The PDK used here is ASAP7 with modified .lib files: the timing, capacitance and power values were changed, while the .lef, .gds and wire RC files are unchanged. All results below are for the modified .lib, and differ from what the original PDK gives.

<file path="src/rtl/joystick_pkg.sv">
// Shared definitions for the joystick sensor pollers: sequencer states,
// per-sample byte count, default register address and axis word width.
package joystick_pkg;

  typedef enum logic [1:0] {
    ST_IDLE = 2'd0,
    ST_REQ  = 2'd1,
    ST_GAP  = 2'd2
  } seq_state_t;

  localparam int          AXIS_BYTES        = 6;
  localparam int          AXIS_WIDTH        = 16;
  localparam logic [7:0]  DEFAULT_BASE_ADDR = 8'h32;

endpackage

</file>
<file path="src/rtl/sample_tick_gen.sv">
// Free-running divider: one-cycle tick every SAMPLE_DIV cycles while enable is
// high; the count is held at zero while enable is low.
module sample_tick_gen #(
  parameter int SAMPLE_DIV = 100000
) (
  input  logic clk,
  input  logic reset,
  input  logic enable,
  output logic tick
);

  localparam int CW = $clog2(SAMPLE_DIV);
  localparam logic [CW-1:0] LAST = CW'(SAMPLE_DIV - 1);

  logic [CW-1:0] count;

  always_ff @(posedge clk or posedge reset) begin
    if (reset) begin
      count <= '0;
    end else if (!enable) begin
      count <= '0;
    end else if (count == LAST) begin
      count <= '0;
    end else begin
      count <= count + 1'b1;
    end
  end

  // Gated by enable so dropping enable also cancels a tick due this cycle.
  assign tick = enable && (count == LAST);

endmodule

</file>
<file path="src/rtl/axis_sample_sequencer.sv">
// Periodic X/Y/Z accelerometer fetch over a req/ack byte-read port; publishes
// only complete samples, with timeout and overrun reported as pulses.
module axis_sample_sequencer
  import joystick_pkg::*;
#(
  parameter int         SAMPLE_DIV = 100000,
  parameter int         TIMEOUT    = 1024,
  parameter logic [7:0] BASE_ADDR  = DEFAULT_BASE_ADDR
) (
  input  logic        clk,
  input  logic        reset,
  input  logic        enable,
  output logic        rd_req,
  output logic [7:0]  rd_addr,
  input  logic        rd_ack,
  input  logic [7:0]  rd_data,
  output logic [15:0] data_x,
  output logic [15:0] data_y,
  output logic [15:0] data_z,
  output logic        sample_valid,
  output logic        busy,
  output logic        timeout_err,
  output logic        overrun,
  output logic [1:0]  fsm_state
);

  localparam int TW = $clog2(TIMEOUT);
  localparam logic [TW-1:0] WAIT_LAST = TW'(TIMEOUT - 1);
  localparam logic [2:0]    IDX_LAST  = 3'(AXIS_BYTES - 1);

  seq_state_t    state, state_next;
  logic          tick;
  logic [2:0]    idx;
  logic [2:0]    idx_inc;
  logic [TW-1:0] wait_cnt;
  logic [7:0]    shadow [AXIS_BYTES];
  logic          start, accept, expire, publish;

  sample_tick_gen #(
    .SAMPLE_DIV(SAMPLE_DIV)
  ) u_tick (
    .clk   (clk),
    .reset (reset),
    .enable(enable),
    .tick  (tick)
  );

  assign idx_inc   = idx + 3'd1;
  assign fsm_state = state;

  always_ff @(posedge clk or posedge reset) begin
    if (reset) state <= ST_IDLE;
    else       state <= state_next;
  end

  // rd_ack only matters in REQ, and it is checked before expiry so a
  // coincident ack wins over the timeout.
  always_comb begin
    state_next = state;
    start      = 1'b0;
    accept     = 1'b0;
    expire     = 1'b0;
    case (state)
      ST_IDLE: begin
        if (tick) begin
          start      = 1'b1;
          state_next = ST_REQ;
        end
      end
      ST_REQ: begin
        if (rd_ack) begin
          accept     = 1'b1;
          state_next = (idx == IDX_LAST) ? ST_IDLE : ST_GAP;
        end else if (wait_cnt == WAIT_LAST) begin
          expire     = 1'b1;
          state_next = ST_IDLE;
        end
      end
      ST_GAP:  state_next = ST_REQ;
      default: state_next = ST_IDLE;
    endcase
  end

  assign publish = accept && (idx == IDX_LAST);

  always_ff @(posedge clk or posedge reset) begin
    if (reset) begin
      idx          <= '0;
      wait_cnt     <= '0;
      rd_addr      <= '0;
      rd_req       <= 1'b0;
      busy         <= 1'b0;
      data_x       <= '0;
      data_y       <= '0;
      data_z       <= '0;
      sample_valid <= 1'b0;
      timeout_err  <= 1'b0;
      overrun      <= 1'b0;
      for (int i = 0; i < AXIS_BYTES; i++) shadow[i] <= '0;
    end else begin
      rd_req       <= (state_next == ST_REQ);
      busy         <= (state_next != ST_IDLE);
      sample_valid <= publish;
      timeout_err  <= expire;
      overrun      <= tick && (state != ST_IDLE);

      // Every REQ is entered from IDLE or GAP, so clearing outside REQ
      // gives each byte a fresh wait budget.
      if (state != ST_REQ)  wait_cnt <= '0;
      else if (!rd_ack)     wait_cnt <= wait_cnt + 1'b1;

      if (start) begin
        idx     <= '0;
        rd_addr <= BASE_ADDR;
      end

      if (accept) begin
        shadow[idx] <= rd_data;
        if (idx != IDX_LAST) begin
          idx     <= idx_inc;
          rd_addr <= BASE_ADDR + {5'd0, idx_inc};
        end
      end

      // The sixth byte is taken straight from rd_data on the publishing edge.
      if (publish) begin
        data_x <= {shadow[1], shadow[0]};
        data_y <= {shadow[3], shadow[2]};
        data_z <= {rd_data, shadow[4]};
      end
    end
  end

endmodule

</file>
<file path="config.mk">
export PLATFORM = asap7
export DESIGN_NAME = axis_sample_sequencer
export DESIGN_NICKNAME = d
export VERILOG_FILES = /design/src/rtl/joystick_pkg.sv /design/src/rtl/sample_tick_gen.sv /design/src/rtl/axis_sample_sequencer.sv
export SDC_FILE = /design/constraint.sdc
export NUM_CORES = 1
export LEC_CHECK = 0
export ABC_AREA = 1
export BC_NLDM_LIB_FILES = /design/modified/asap7sc7p5t_AO_RVT_FF_nldm_211120.lib /design/modified/asap7sc7p5t_INVBUF_RVT_FF_nldm_220122.lib /design/modified/asap7sc7p5t_OA_RVT_FF_nldm_211120.lib /design/modified/asap7sc7p5t_SIMPLE_RVT_FF_nldm_211120.lib /design/modified/asap7sc7p5t_SEQ_RVT_FF_nldm_220123.lib
export BUFFER_PORTS_ARGS = -buffer_cell BUFx2_ASAP7_75t_R
export CAP_MARGIN = 10
export CORE_MARGIN = 2
export CORE_UTILIZATION = 55
export CORNER = BC
export CTS_BUF_LIST = BUFx8_ASAP7_75t_R
export DETAILED_ROUTE_END_ITERATION = 12
export GPL_TIMING_DRIVEN = 0
export PLACE_DENSITY_LB_ADDON = 0.05
export SKIP_LAST_GASP = 1
export SYNTH_ARGS = -nofsm -noshare
export SYNTH_HDL_FRONTEND = slang
export SYNTH_HIERARCHICAL = 1
export SYNTH_MINIMUM_KEEP_SIZE = 0
export SYNTH_SLANG_ARGS = --single-unit
</file>
<file path="constraint.sdc">
# times in ps, capacitances in fF
create_clock -name clk -period 210 [get_ports clk]
set_input_delay 31.5 -clock clk [delete_from_list [all_inputs] [get_ports clk]]
set_output_delay 31.5 -clock clk [all_outputs]
set_load 1 [all_outputs]
</file>
<file path="asap7_excerpts/config.mk">
# Excerpt of asap7/config.mk
# The design's config.mk overrides what is set with ?=.
export DONT_USE_CELLS          = *x1p*_ASAP7* *xp*_ASAP7*
export DONT_USE_CELLS          += SDF* ICG*
export PLACE_DENSITY ?= 0.60
export MIN_ROUTING_LAYER       ?= M2
export MIN_CLK_ROUTING_LAYER   ?= M4
export MAX_ROUTING_LAYER       ?= M7
</file>
<file path="asap7_excerpts/tech.lef">
# Excerpt of asap7/lef/asap7_tech_1x_201209.lef
LAYER M2
  TYPE ROUTING ;
  DIRECTION HORIZONTAL ;
  WIDTH 0.018 ;
  PITCH 0.045 0.036 ;
END M2
LAYER M3
  TYPE ROUTING ;
  DIRECTION VERTICAL ;
  PITCH 0.036 ;
  WIDTH 0.018 ;
END M3
LAYER M4
  TYPE ROUTING ;
  DIRECTION HORIZONTAL ;
  PITCH 0.048 ;
  WIDTH 0.024 ;
END M4
LAYER M5
  TYPE ROUTING ;
  DIRECTION VERTICAL ;
  PITCH 0.048 ;
  WIDTH 0.024 ;
END M5
LAYER M6
  TYPE ROUTING ;
  DIRECTION HORIZONTAL ;
  PITCH 0.064 ;
  WIDTH 0.032 ;
END M6
LAYER M7
  TYPE ROUTING ;
  DIRECTION VERTICAL ;
  PITCH 0.064 ;
  WIDTH 0.032 ;
  TYPE ROUTING ;
  DIRECTION VERTICAL ;
END M7
# Excerpt of asap7/lef/asap7sc7p5t_28_R_1x_220121a.lef
SITE asap7sc7p5t
  CLASS CORE ;
  SIZE 0.054 BY 0.270 ;
END asap7sc7p5t
</file>
<file path="asap7_excerpts/setRC.tcl">
# Excerpt of asap7/setRC.tcl
# Resistance in kohm and capacitance in fF, per um of wire. Final timing uses extracted values instead.
set_layer_rc -layer M2 -resistance 4.62311E-02 -capacitance 1.84542E-01
set_layer_rc -layer M3 -resistance 3.63251E-02 -capacitance 1.53955E-01
set_layer_rc -layer M4 -resistance 2.03083E-02 -capacitance 1.89434E-01
set_layer_rc -layer M5 -resistance 1.93005E-02 -capacitance 1.71593E-01
set_layer_rc -layer M6 -resistance 1.18619E-02 -capacitance 1.76146E-01
set_layer_rc -layer M7 -resistance 1.25311E-02 -capacitance 1.47030E-01
set_wire_rc -signal -resistance 3.23151E-02 -capacitance 1.73323E-01
set_wire_rc -clock -resistance 5.13971E-02 -capacitance 1.44549E-01
</file>
<file path="asap7_excerpts/modified/cells.lib">
/* modified .lib: these are not the original PDK's values */
/* Excerpt of the modified library that the flow read. Cells: for some kinds of gate, the type with
   the most instances after synthesis of the first run. Some cells of the worst setup path after
   layout of the first run are included. Some of that path's arcs have their delay table, with only
   the index points near the path's slews and loads. Further tables are examples, with their first
   few index points only. All files have the units and conditions of the first. Everything else is
   left out. */
/* /design/modified/asap7sc7p5t_AO_RVT_FF_nldm_211120.lib (modified) */
library (asap7sc7p5t_AO_RVT_FF_nldm_211120) {
  delay_model : table_lookup;
  capacitive_load_unit (1,ff);
  leakage_power_unit : "1pW";
  time_unit : "1ps";
  voltage_unit : "1V";
  input_threshold_pct_fall : 50;
  input_threshold_pct_rise : 50;
  nom_voltage : 0.77;
  output_threshold_pct_fall : 50;
  output_threshold_pct_rise : 50;
  slew_lower_threshold_pct_fall : 10;
  slew_lower_threshold_pct_rise : 10;
  slew_upper_threshold_pct_fall : 90;
  slew_upper_threshold_pct_rise : 90;
  lu_table_template (delay_template_7x7_x1) {
    variable_1 : input_net_transition;
    variable_2 : total_output_net_capacitance;
  }
  cell (AO21x1_ASAP7_75t_R) {
    area : 0.08748;
    leakage_power () {
      value : 138.606;
    }
    pin (Y) {
      direction : output;
      function : "(A1 * A2) + (B)";
      max_capacitance : 46.08;
      timing () {
        related_pin : "A1";
        timing_sense : positive_unate;
        timing_type : combinational;
        cell_rise (delay_template_7x7_x1) {
          index_1 ("5, 10");
          index_2 ("0.72, 1.44, 2.88");
          values ( \
            "12.4286, 14.7214, 18.8281", \
            "13.3135, 15.6101, 19.7114" \
          );
        }
      }
    }
    pin (A1) {
      direction : input;
      capacitance : 0.688209;
    }
    pin (A2) {
      direction : input;
      capacitance : 0.703932;
    }
    pin (B) {
      direction : input;
      capacitance : 0.704254;
    }
  }
}
/* /design/modified/asap7sc7p5t_INVBUF_RVT_FF_nldm_220122.lib (modified) */
library (asap7sc7p5t_INVBUF_RVT_FF_nldm_211120) {
  lu_table_template (delay_template_7x7_x1) {
    variable_1 : input_net_transition;
    variable_2 : total_output_net_capacitance;
  }
  cell (BUFx6f_ASAP7_75t_R) {
    area : 0.1458;
    leakage_power () {
      value : 237.446;
    }
    pin (Y) {
      direction : output;
      function : "A";
      max_capacitance : 184.32;
      timing () {
        related_pin : "A";
        timing_sense : positive_unate;
        timing_type : combinational;
        cell_rise (delay_template_7x7_x1) {
          index_1 ("5, 10, 20");
          index_2 ("2.88, 5.76");
          values ( \
            "9.39086, 10.8178", \
            "10.7144, 12.1341", \
            "12.8439, 14.2801" \
          );
        }
      }
    }
    pin (A) {
      direction : input;
      capacitance : 1.29317;
    }
  }
  cell (INVx1_ASAP7_75t_R) {
    area : 0.04374;
    leakage_power () {
      value : 63.6016;
    }
    pin (Y) {
      direction : output;
      function : "!A";
      max_capacitance : 46.08;
      timing () {
        related_pin : "A";
        timing_sense : negative_unate;
        timing_type : combinational;
        cell_fall (delay_template_7x7_x1) {
          index_1 ("40, 80, 160");
          index_2 ("0.72, 1.44");
          values ( \
            "7.20029, 10.0229", \
            "8.9367, 12.7242", \
            "10.8137, 15.8658" \
          );
        }
      }
    }
    pin (A) {
      direction : input;
      capacitance : 0.69739;
    }
  }
}
/* /design/modified/asap7sc7p5t_OA_RVT_FF_nldm_211120.lib (modified) */
library (asap7sc7p5t_OA_RVT_FF_nldm_211120) {
  lu_table_template (delay_template_7x7_x1) {
    variable_1 : input_net_transition;
    variable_2 : total_output_net_capacitance;
  }
  cell (OAI21x1_ASAP7_75t_R) {
    area : 0.11664;
    leakage_power () {
      value : 121.794;
    }
    pin (Y) {
      direction : output;
      function : "(!A1 * !A2) + (!B)";
      max_capacitance : 46.08;
      timing () {
        related_pin : "A2";
        timing_sense : negative_unate;
        timing_type : combinational;
        cell_rise (delay_template_7x7_x1) {
          index_1 ("10, 20");
          index_2 ("0.72, 1.44");
          values ( \
            "10.4684, 12.7348", \
            "12.6405, 15.2294" \
          );
        }
      }
    }
    pin (A1) {
      direction : input;
      capacitance : 1.0905;
    }
    pin (A2) {
      direction : input;
      capacitance : 0.94945;
    }
    pin (B) {
      direction : input;
      capacitance : 1.21342;
    }
  }
}
/* /design/modified/asap7sc7p5t_SIMPLE_RVT_FF_nldm_211120.lib (modified) */
library (asap7sc7p5t_SIMPLE_RVT_FF_nldm_250407) {
  lu_table_template (delay_template_7x7) {
    variable_1 : input_net_transition;
    variable_2 : total_output_net_capacitance;
  }
  power_lut_template (power_template_7x7) {
    variable_1 : input_transition_time;
    variable_2 : total_output_net_capacitance;
  }
  cell (AND3x1_ASAP7_75t_R) {
    area : 0.08748;
    cell_leakage_power : 82.5373;
    leakage_power () {
      value : 82.5373;
    }
    pin (Y) {
      direction : output;
      function : "(A * B * C)";
      max_capacitance : 46.08;
    }
    pin (A) {
      direction : input;
      capacitance : 0.829719;
    }
    pin (B) {
      direction : input;
      capacitance : 0.777808;
    }
    pin (C) {
      direction : input;
      capacitance : 0.81968;
    }
  }
  cell (AND3x2_ASAP7_75t_R) {
    area : 0.10206;
    pin (Y) {
      direction : output;
      function : "(A * B * C)";
      max_capacitance : 92.16;
      timing () {
        related_pin : "C";
        timing_sense : positive_unate;
        timing_type : combinational;
        cell_fall (delay_template_7x7) {
          index_1 ("20, 40");
          index_2 ("1.44, 2.88, 5.76, 11.52");
          values ( \
            "18.4073, 20.5935, 24.3981, 31.4289", \
            "23.2369, 25.5389, 29.4258, 36.4993" \
          );
        }
      }
    }
    pin (A) {
      direction : input;
      capacitance : 0.83074;
    }
    pin (B) {
      direction : input;
      capacitance : 0.777665;
    }
    pin (C) {
      direction : input;
      capacitance : 0.819808;
    }
  }
  cell (NAND2x1_ASAP7_75t_R) {
    area : 0.08748;
    cell_leakage_power : 92.739;
    leakage_power () {
      value : 92.739;
    }
    pin (Y) {
      direction : output;
      function : "(!A) + (!B)";
      max_capacitance : 46.08;
      timing () {
        related_pin : "B";
        timing_sense : negative_unate;
        timing_type : combinational;
        cell_rise (delay_template_7x7) {
          index_1 ("10, 20");
          index_2 ("0.72, 1.44");
          values ( \
            "6.63329, 8.42893", \
            "8.53927, 10.914" \
          );
        }
      }
      internal_power () {
        related_pin : "B";
        rise_power (power_template_7x7) {
          index_1 ("5, 10");
          index_2 ("0.72, 1.44, 2.88");
          values ( \
            "0.404028, 0.441733, 0.476232", \
            "0.368497, 0.40121, 0.43926" \
          );
        }
      }
    }
    pin (A) {
      direction : input;
      capacitance : 1.07898;
    }
    pin (B) {
      direction : input;
      capacitance : 1.08055;
    }
  }
  cell (NOR2x1_ASAP7_75t_R) {
    area : 0.08748;
    cell_leakage_power : 88.5347;
    leakage_power () {
      value : 88.5347;
    }
    pin (Y) {
      direction : output;
      function : "(!A * !B)";
      max_capacitance : 46.08;
      timing () {
        related_pin : "A";
        timing_sense : negative_unate;
        timing_type : combinational;
        cell_rise (delay_template_7x7) {
          index_1 ("10, 20");
          index_2 ("2.88, 5.76");
          values ( \
            "12.4437, 19.1155", \
            "14.5904, 21.3246" \
          );
        }
      }
      internal_power () {
        related_pin : "B";
        rise_power (power_template_7x7) {
          index_1 ("5, 10");
          index_2 ("0.72, 1.44, 2.88");
          values ( \
            "0.722643, 0.739344, 0.752775", \
            "0.704076, 0.717925, 0.736177" \
          );
        }
      }
    }
    pin (A) {
      direction : input;
      capacitance : 0.91513;
    }
    pin (B) {
      direction : input;
      capacitance : 0.92752;
    }
  }
  cell (OR4x1_ASAP7_75t_R) {
    area : 0.10206;
    cell_leakage_power : 110.63;
    leakage_power () {
      value : 110.63;
    }
    pin (Y) {
      direction : output;
      function : "(A) + (B) + (C) + (D)";
      max_capacitance : 46.08;
      timing () {
        related_pin : "A";
        timing_sense : positive_unate;
        timing_type : combinational;
        cell_rise (delay_template_7x7) {
          index_1 ("5, 10");
          index_2 ("0.72, 1.44, 2.88");
          values ( \
            "8.05528, 9.71848, 12.8377", \
            "9.20624, 10.8714, 13.9998" \
          );
        }
      }
    }
    pin (A) {
      direction : input;
      capacitance : 0.604376;
    }
    pin (B) {
      direction : input;
      capacitance : 0.564553;
    }
    pin (C) {
      direction : input;
      capacitance : 0.563347;
    }
    pin (D) {
      direction : input;
      capacitance : 0.580008;
    }
  }
  cell (TIEHIx1_ASAP7_75t_R) {
    area : 0.04374;
    cell_leakage_power : 1.40105;
    leakage_power () {
      value : 1.40105;
    }
    pin (H) {
      direction : output;
      function : "1";
    }
  }
  cell (XOR2x2_ASAP7_75t_R) {
    area : 0.16038;
    cell_leakage_power : 146.68;
    leakage_power () {
      value : 146.68;
    }
    pin (Y) {
      direction : output;
      function : "(A * !B) + (!A * B)";
      max_capacitance : 92.16;
      timing () {
        related_pin : "A";
        timing_sense : non_unate;
        timing_type : combinational;
        cell_rise (delay_template_7x7) {
          index_1 ("5, 10, 20");
          index_2 ("1.44, 2.88, 5.76");
          values ( \
            "23.7056, 26.3587, 30.875", \
            "25.2114, 27.8687, 32.3841", \
            "27.8302, 30.4898, 35.008" \
          );
        }
      }
    }
    pin (A) {
      direction : input;
      capacitance : 1.09541;
    }
    pin (B) {
      direction : input;
      capacitance : 1.18991;
    }
  }
}
/* /design/modified/asap7sc7p5t_SEQ_RVT_FF_nldm_220123.lib (modified) */
library (asap7sc7p5t_SEQ_RVT_FF_nldm_220123) {
  lu_table_template (delay_template_7x7) {
    variable_1 : input_net_transition;
    variable_2 : total_output_net_capacitance;
  }
  power_lut_template (passive_power_template_7x1) {
    variable_1 : input_transition_time;
  }
  cell (DFFASRHQNx1_ASAP7_75t_R) {
    area : 0.37908;
    leakage_power () {
      value : 266.939;
    }
    pin (QN) {
      direction : output;
      function : "IQN";
      max_capacitance : 46.08;
      timing () {
        related_pin : "CLK";
        timing_sense : non_unate;
        timing_type : rising_edge;
        cell_rise (delay_template_7x7) {
          index_1 ("10, 20");
          index_2 ("1.44, 2.88, 5.76");
          values ( \
            "41.161, 46.8767, 56.3592", \
            "43.815, 49.5303, 59.0157" \
          );
        }
      }
    }
    pin (CLK) {
      direction : input;
      capacitance : 0.603782;
      internal_power () {
        when : "(!D * !RESETN * !SETN * !QN)";
        rise_power (passive_power_template_7x1) {
          index_1 ("5, 10, 20");
          values ( \
            "0.56196, 0.553829, 0.545953" \
          );
        }
      }
    }
    pin (D) {
      direction : input;
      capacitance : 0.748115;
    }
    pin (RESETN) {
      direction : input;
      capacitance : 0.963491;
    }
    pin (SETN) {
      direction : input;
      capacitance : 1.39735;
    }
    ff (IQN,IQNN) {
      clear : "!SETN";
      clocked_on : "CLK";
      next_state : "!D";
      preset : "!RESETN";
    }
  }
}
</file>
The following results are with the modified .lib, not the original.
# Use of the excerpt's cells after synthesis of the first run

Instances and area:

| library cell     | count | area (um^2) |
|---|---|---|
| DFFASRHQNx1      | 132   | 50.039 |
| NOR2x1           | 99    | 8.661 |
| INVx1            | 93    | 4.068 |
| NAND2x1          | 82    | 7.173 |
| OAI21x1          | 48    | 5.599 |
| AO21x1           | 42    | 3.674 |
| BUFx6f           | 10    | 1.458 |
| AND3x1           | 6     | 0.525 |
| XOR2x2           | 4     | 0.642 |
| OR4x1            | 2     | 0.204 |
| TIEHIx1          | 2     | 0.087 |
| other types (22) | 86    | 11.562 |
| total            | 606   | 93.691 |

# Cell delays on the worst setup path of the routed design of the first run

Extracted parasitics: loads include the wires, and delays are computed at the effective capacitance, not at the whole load.

Path kind: reg-to-reg
Clock arrival at the launching flip-flop: 40.6 ps

Arc by arc:

| library cell | timing arc | edge in and out | wire delay to the input (ps) | input slew (ps) | load capacitance (fF) | arc delay (ps) | arrival at the output (ps) |
|---|---|---|---|---|---|---|---|
| DFFASRHQNx1  | CLK -> QN  | rise -> rise    | 0.0                          | 13.5            | 5.32                  | 55.7           | 96.3 |
| INVx1        | A -> Y     | rise -> fall    | 0.2                          | 41.6            | 1.15                  | 8.9            | 105.4 |
| NAND2x1      | B -> Y     | fall -> rise    | 0.1                          | 11.3            | 1.23                  | 8.2            | 113.6 |
| NOR3x1       | B -> Y     | rise -> fall    | 0.1                          | 15.1            | 1.36                  | 11.6           | 125.3 |
| NAND3x1      | C -> Y     | fall -> rise    | 0.1                          | 14.5            | 3.37                  | 18.1           | 143.6 |
| NOR2x1       | B -> Y     | rise -> fall    | 0.2                          | 25.7            | 2.97                  | 15.2           | 159.0 |
| AND3x2       | C -> Y     | fall -> fall    | 0.3                          | 20.3            | 3.33                  | 21.1           | 180.4 |
| NOR2x1       | A -> Y     | fall -> rise    | 0.3                          | 12.5            | 4.31                  | 15.9           | 196.6 |
| INVx2        | A -> Y     | rise -> fall    | 0.8                          | 27.3            | 6.81                  | 12.7           | 210.1 |
| OAI21x1      | A2 -> Y    | fall -> rise    | 1.1                          | 18.3            | 1.13                  | 13.7           | 224.9 |

Arrival: 225.1 ps
Data required time: 234.2 ps
Slack: 9.1 ps

The following results are with the modified .lib, not the original.
==> metrics.txt, run 1 <==
status=finished clean; M2 WL=634 um; Slew headroom=0.6940; yosys warns=33; clk slew on worst S/H paths=14 ps; core area=164.5 um^2; Worst EP arrival=225 ps; Worst path max stage delay=56 ps; sum of negative setup slack=0 ps; flops & latches, synth=132; final hold slack=3.778 ps; CTS tree=done; Seq pwr share=0.475; die height=17.05 um; post-synth top area cell=DFFASRHQNx1; routed len/inst=1.781 um; FP Rows=47; mapped cell area=93.69 um^2; r2r endpoint=rd_addr[3]; gr usage total=0.07294; starting DRC count in detailed routing=108; total grt overflow=0; Worst Hold Class=in2reg; number of global-route vias before repair=5,454; top sig layer=M5; Fillers=881; # IOs=75; R2R Path Start=u_tick/count[4]; Synth async-reset ratio=1.000; post-synth top area share=0.5341; Area contributors post-synth=DFFASRHQNx1 53%, NOR2x1 9.2%, NAND2x1 7.7%; fraction of the cycle the final worst path needs=0.9567; die area=290.7 um^2; final wirelength=1672 um; nets=844; pin count of the biggest net entering global routing=49; FF+latch area=50.04 um^2; CP Class=reg2reg; combinational share of power=0.041; Sink Count=132; ant diodes=0; clk root buf=BUFx8; Seq/Total Area, Yosys=0.5341; multi-input logic area=36.10 um^2; Clk network pwr share=0.484; Max clock buf depth=2; CP Cell Sequence=INVx1 > NAND2x1 > NOR3x1 > NAND3x1 > NOR2x1 > AND3x2 > NOR2x1 > INVx2 > OAI21x1; RD Place Congestion=0.5568; worst-skew pair later-pin latency=41 ps; worst reg2reg setup slack=9 ps; top-count cell post-synth=DFFASRHQNx1; Slew Viols, Final=0; M3 wire len=884 um; Antenna Nets Post-Route=0; Top FF cell, synth=DFFASRHQNx1; Die X=17.05 um; DP Wirelength=1257 um; Crit Path Max Fanout=6; CP startpoint kind=flip-flop; Initial Util=0.5697; worst-margin pin slew=97.91 ps; H-tree levels=4; Post-Route Skew=3.619 ps; global-route wire length before repair=2718 um; post-DR vias/cell=6.015; P per Cell Area=20,210 nW/um^2; DR vias=5,648; minimum clock period=200.9 ps; Critical Path RT=234 ps; Sw Ratio=0.2270; CTS Buf Count=17; total power=2.282 mW; max cap viols=0; Pleak=83.08 nW; net switching power=0.5179 mW; final hold vios=0; routed length on M4=105 um; RSZ-0062 raised after global routing=no; ratio of cells with drive above 1 in the final layout=0.2095; DR pass1 iterations=4; Critical Path Start=u_tick/count[4]; area growth from synthesis to layout=20.51%; Synth top cells by count=132 x DFFASRHQNx1, 99 x NOR2x1, 93 x INVx1, 82 x NAND2x1, 48 x OAI21x1; CP Capture Type=flip-flop; # port buffers=64; Distinct cells, synth=33; utilization after layout=0.6865; Setup violations, final=0; Crit path top cell by count=NOR2x1; VDD IR max=0.007263 V; Setup crit end=rd_addr[3]; DRC viols=0; P_int=1.764 mW; depth of the most critical reg-to-reg path=9; CP max stage cell=DFFASRHQNx1; syn avg cell area=0.1546 um^2; achievable clock frequency=4.977 GHz; Mapped Cells=606
==> power groups by stage <==
stage	sequential, mW	clock (mW)	combinational, mW
2_1_floorplan	1.11	0	0.0726
3_3_place_gp	1.11	0	0.0806
3_5_place_dp	1.11	0	0.0890
4_1_cts	1.08	1.11	0.0921
5_1_grt	1.08	1.14	0.0995
6_report	1.08	1.10	0.0942
==> stage by stage <==
step	setup slack, ps	instance area, um^2	std cells
CTS	1.212	112.1	930
global route	0.3607	112.9	939
detailed placement	-10.13	107.4	896
floorplan	10.18	99.39	736
finish	9.093	112.9	939
global placement	-6.497	106.8	894
==> state kept, by name, summed over array words and instances (netlist names) <==
signal,cells
u_tick/count,17
overrun,1
busy,1
timeout_err,1
data_x,16
fsm_state,2
data_y,16
shadow,40
data_z,16
wait_cnt,10
idx,3
rd_addr,8
sample_valid,1
==> cell type report <==
cell class / instances / area share
repair buffers: 77 / 0.05553
tie cells: 132 / 0.05114
well taps: 94 / 0.02428
clock buffers: 17 / 0.02634
plain buffers: 27 / 0.02789
flip-flops and latches: 132 / 0.4432
clock inverters: 15 / 0.01330
multi-input cells: 348 / 0.3197
inverters: 97 / 0.03861
==> layer usage <==
metal | track usage | vias up
M6 | 0 | 0
M7 | 0 | -
M3 | 0.1529 | 232
M4 | 0.02241 | 58
M1 | - | 2163
M5 | 0.02143 | 0
M2 | 0.1583 | 3195
==> critical path: cells and delay by family (launching register included) <==
kind,cells,cell delay (ps)
AO/OA/AOI/OAI,1,14
buffers and inverters,2,22
flip-flops,1,56
AND/OR/NAND/NOR,6,90
==> kinds of logic after synthesis <==
kind of cell,count (synthesis),synth area share
other,2,0.0009337
buffers and inverters,124,0.07983
AOI/OAI and AO/OA,113,0.1273
xor gates and xnor gates,6,0.01043
DFF,132,0.5341
and+or+nand+nor,229,0.2474
==> what timing repair did <==
action                     in CTS  in global routing
setup buffers                   2                  9
resized for setup               1                  1
hold buffers                    0                  0
setup endpoints to repair       6                  6
pin swaps                       0                  1
==> worst min-delay path by stage <==
stage | slack [ps] | end | from | cells past startpoint
floorplan | 35 | rd_addr[4] | rd_addr[4] | 1
global placement | 36 | rd_addr[5] | rd_addr[5] | 1
detailed placement | 36 | rd_addr[4] | rd_addr[4] | 1
CTS | 4 | shadow[40] | rd_data[0] | 3
global route | 3 | shadow[16] | rd_data[0] | 3
finish | 4 | data_z[15] | rd_data[7] | 3
==> cell usage in the layout, fill, tap and decap left out, drive strengths merged, types with 15 or more instances in the layout <==
master	netlist	layout
AO21	43	43
AOI21	15	15
BUF	27	121
DFFASRHQN	132	132
INV	97	111
NAND2	87	87
NOR2	109	109
NOR3	15	15
OAI21	48	48
TIEHI	2	132
No activity file was read; power rests on OpenSTA's default activity.
==> run 2, diff against run 1 <==
CORE_ASPECT_RATIO = 0.6   (was not set)
The following results are with the modified .lib, not the original.
==> run 2 against run 1 <==
  * Flip-flop and latch count unchanged
  * Critical path depth is the same
  * Register-to-register slack is essentially flat
  * Hold slack worse by 0.97 ps
  * Sequential share of layout area up 0.59 points
  * Via count is 3.3% higher
  * Power shrank 3.6%
  * Clock-buffer cell count stayed put
  * Fmax is 0.38% higher
  * Final area down 1.3%
==> metrics.txt, run 2 (same netlist as run 1, synthesis figures left out) <==
max reg flops=40; Fillers=867; VDD IR max=0.007900 V; clk slew on worst S/H paths=12 ps; RSZ-0062 raised after global routing=no; Worst EP arrival=224 ps; Worst Hold Class=in2async; utilization after layout=0.6827; Top Family by Delay on Critical Path=simple AND/OR/NAND/NOR gates; minimum clock period=200.1 ps; ant diodes=0; DP Area=106.8 um^2; R2R Path Start=u_tick/count[9]; Worst path max stage delay=47 ps; Crit Path Max Fanout=6; global-route wire length before repair=2793 um; number of global-route vias before repair=5,455; post-DR vias/cell=6.388; Initial Util=0.5740; CP startpoint kind=flip-flop; total power=2.198 mW; CP bufs+invs=1; total grt overflow=0; Post-Route Skew=2.885 ps; Critical Path RT=234 ps; area growth from synthesis to layout=18.94%; worst-margin pin slew=96.60 ps; status=finished clean; gr usage total=0.07422; core area=163.2 um^2; Slew headroom=0.6981; # IOs=75; design area=111.4 um^2; hold_buf cts=0; Crit path top cell by count=NOR2x1; # port buffers=64; routed len/inst=1.890 um; commonest cells after routing, fill and taps aside=132 x DFFASRHQNx1, 132 x TIEHIx1, 99 x NOR2x1; Sink Count=132; Pleak=82.01 nW; CP Cell Sequence=NOR2x1 > NAND3x1 > NOR2x1 > NAND3x1 > NOR2x1 > AND3x2 > NOR2x1 > INVx2 > OAI21x1; RD Place Congestion=0.5700; Antenna Nets Post-Route=0; Die X=20.85 um; pin count of the biggest net entering global routing=49; DRC viols=0; fraction of the cycle the final worst path needs=0.9531; DR pass1 iterations=5; Critical Path Start=u_tick/count[9]; P per Cell Area=19,730 nW/um^2; CP Capture Type=flip-flop; Max clock buf depth=2; CTS Buf Count=17; CTS tree=done; Largest regs=shadow (40), u_tick/count (17); achievable clock frequency=4.996 GHz; final hold vios=0; DP Wirelength=1298 um; sum of negative setup slack=0 ps; max cap viols=0; ratio of cells with drive above 1 in the final layout=0.2021; clk root buf=BUFx8; FP Rows=36; final hold slack=2.810 ps; starting DRC count in detailed routing=221; final wirelength=1726 um; die height=14.11 um; H-tree levels=4; die area=294.2 um^2; CP max stage cell=DFFASRHQNx1; Setup violations, final=0; Reg with most FFs=shadow; nets=843; Slew Viols, Final=0; CP Class=reg2reg; DR vias=5,832; worst-skew pair later-pin latency=40 ps
run 2: changes by cell type in the layout (fill, tap and decap cells not counted), sizes merged:
cell     before  now
BUF         121  120
INV         111  109
CKINVDC       1    0
run 2: repair_timing:
| item | in CTS | in global routing |
|---|---|---|
| pin swaps | 0 | 2 |
| setup buffers | 1 | 9 |
| resized for setup | 1 | 1 |
| endpoints found under the setup margin | 6 | 6 |
run 2: worst paths after layout:
| path | to | slack [ps] | cells after the start |
|---|---|---|---|
| min reg2reg | rd_addr[5] | 37 | 1 |
| max | rd_addr[2] | 10 | 9 |
| max reg2reg | rd_addr[2] | 10 | 9 |
| min | busy | 3 | 2 |
| max in group asynchronous | data_y[14] | 117 | 4 |
| min in group clk | shadow[31] | 4 | 3 |
run 2: metrics by stage:
stage	worst slack, ps	std cells
2_1_floorplan	10.18	736
3_3_place_gp	-6.308	872
3_5_place_dp	-10.39	874
4_1_cts	0.6155	904
5_1_grt	1.638	913
6_report	9.850	913
run 2: layer usage:
layer	up-vias	track usage	wire length, um
M7	-	0	0
M6	0	0	0
M5	0	0.01976	45
M4	58	0.03345	210
M3	374	0.1330	773
M2	3239	0.1805	697
M1	2161	-	-
run 2: area by class of cell:
cell class / count / area, um^2 / area share
Clock buffer: 17 / 2.974 / 0.02669
Tie cell: 132 / 5.774 / 0.05181
Buffer: 27 / 3.149 / 0.02826
Timing Repair Buffer: 76 / 6.182 / 0.05548
Tap cell: 72 / 2.100 / 0.01884
Clock inverter: 12 / 0.7582 / 0.006804
Multi-Input combinational cell: 348 / 36.10 / 0.3240
Inverter: 97 / 4.359 / 0.03912
Sequential cell: 132 / 50.04 / 0.4490
run 2: power breakdown:
group | switching [mW] | internal (mW) | leakage (nW)
Sequential | 0.00212 | 1.08 | 20.8
Combinational | 0.0698 | 0.0233 | 57.9
Clock | 0.396 | 0.624 | 3.25
Total | 0.468 | 1.73 | 82.0
==> run 3, diff against run 2 <==
==> constraint.sdc (replaced) <==
# times in ps, capacitances in fF
create_clock -name clk -period 210 [get_ports clk]
set_input_delay 21 -clock clk [delete_from_list [all_inputs] [get_ports clk]]
set_output_delay 21 -clock clk [all_outputs]
set_load 1 [all_outputs]
The following results are with the modified .lib, not the original.
==> run 3 against run 2 <==
  * Flip-flop and latch count is the same
  * Sequential power is essentially flat
  * First-iteration DRC count shrank 4.5%
  * Largest cell class unchanged
  * Non-clock buffer count grew 3
  * Highest routed layer unchanged
==> metrics.txt, run 3 (same netlist as run 1, synthesis figures left out) <==
ratio of cells with drive above 1 in the final layout=0.2050; Reg with most FFs=shadow; Sink Count=132; clk slew on worst S/H paths=12 ps; commonest cells after routing, fill and taps aside=132 x DFFASRHQNx1, 132 x TIEHIx1, 99 x NOR2x1; H-tree levels=4; post-DR vias/cell=6.395; CP Capture Type=flip-flop; Antenna Nets Post-Route=0; minimum clock period=200.4 ps; core area=163.2 um^2; worst-margin pin slew=96.03 ps; worst-skew pair later-pin latency=40 ps; CP Cell Sequence=NOR2x1 > NAND3x1 > NOR2x1 > NAND3x1 > NOR2x1 > AND3x2 > NOR2x1 > INVx2 > OAI21x1; Critical Path RT=234 ps; DP Wirelength=1298 um; Max clock buf depth=2; RSZ-0062 raised after global routing=no; Largest regs=shadow (40), u_tick/count (17); starting DRC count in detailed routing=211; VDD IR max=0.007913 V; gr usage total=0.07443; ant diodes=0; DR pass1 iterations=5; CP max stage cell=DFFASRHQNx1; Finished Layout Cells=916; FP Rows=36; total grt overflow=0; CTS Buf Count=17; max cap viols=0; Worst path max stage delay=47 ps; final hold slack=1.892 ps; RD Place Congestion=0.5700; Post-Route Skew=3.136 ps; clk root buf=BUFx8; area growth from synthesis to layout=19.17%; Setup violations, final=0; achievable clock frequency=4.990 GHz; Crit path top cell by count=NOR2x1; die area=294.2 um^2; status=finished clean; fraction of the cycle the final worst path needs=0.9543; DR vias=5,858; number of global-route vias before repair=5,474; Slew Viols, Final=0; die height=14.11 um; routed len/inst=1.888 um; P per Cell Area=19,720 nW/um^2; Placed Cells=874; CP startpoint kind=flip-flop; Slew headroom=0.6999; final hold vios=0; dpl ws=-10.39 ps; total power=2.202 mW; CTS tree=done; global-route wire length before repair=2799 um; Fillers=866; Initial Util=0.5740; # port buffers=64; # IOs=75; Worst Hold Class=in2reg; setup ws final=9.605 ps; CP Class=reg2reg; max reg flops=40; nets=846; Die X=20.85 um; Crit Path Max Fanout=6; Worst EP arrival=225 ps; DRC viols=0; pin count of the biggest net entering global routing=49; final wirelength=1729 um; Pleak=82.13 nW
## run 3: cell count changes in the layout (fill, tap and decap cells not counted), sizes merged
cell,previous run,this run
BUF,120,123
## run 3: final timing paths
kind	endpoint	slack (ps)	startpoint	cells past startpoint
max in group asynchronous	data_y[14]	118	reset	5
worst min register to register	rd_addr[5]	37	rd_addr[5]	1
min in group asynchronous	busy	3	reset	3
worst max-delay path	rd_addr[2]	10	u_tick/count[9]	9
worst min-delay path	data_z[11]	2	rd_data[3]	3
worst max register to register	rd_addr[2]	10	u_tick/count[9]	9
## run 3: cell type report
class                      instances  area [um^2]  share of cell area
tap                               72        2.100             0.01880
sequential                       132        50.04              0.4482
multi-input combinational        348        36.10              0.3233
timing repair buffer              79        6.401             0.05733
clock inverter                    12       0.7582            0.006790
buffer                            27        3.149             0.02821
clock buffer                      17        2.974             0.02664
inverter                          97        4.359             0.03904
tie                              132        5.774             0.05171
## run 3: timing repair
action / 4_1_cts / 5_1_grt
resized for setup: 1 / 1
hold endpoints to repair: 25 / 0
setup endpoints to repair: 6 / 6
setup buffers: 1 / 9
pin swaps: 0 / 2
hold buffers: 3 / 0
## run 3: power by group
group / switching (mW) / internal (mW) / total, mW
sequential: 0.00213 / 1.08 / 1.09
clock: 0.398 / 0.624 / 1.02
combinational: 0.0702 / 0.0248 / 0.0950
## run 3: critical path: cells and delay by family (launching register included)
| kind | cells | cell delay, ps |
|---|---|---|
| AOI/OAI and AO/OA | 1 | 14 |
| DFF | 1 | 47 |
| buffers and inverters | 1 | 13 |
| and+or+nand+nor | 7 | 106 |
## run 3: routing by layer
metal  vias to the layer above  wire length, um  GRT usage
M4                          62              212    0.03345
M2                        3258              696     0.1806
M6                           0                0          0
M3                         371              771     0.1329
M7                           -                0          0
M5                           0               50    0.02103
M1                        2167                -          -
## run 3: through the flow
step	TNS (ps)	utilization	cell area (um^2)
2_1_floorplan	0	-	99.39
3_3_place_gp	-26.13	0.6503	106.2
3_5_place_dp	-46.67	0.6543	106.8
4_1_cts	0	0.6791	110.9
5_1_grt	0	0.6840	111.7
6_report	0	0.6840	111.7
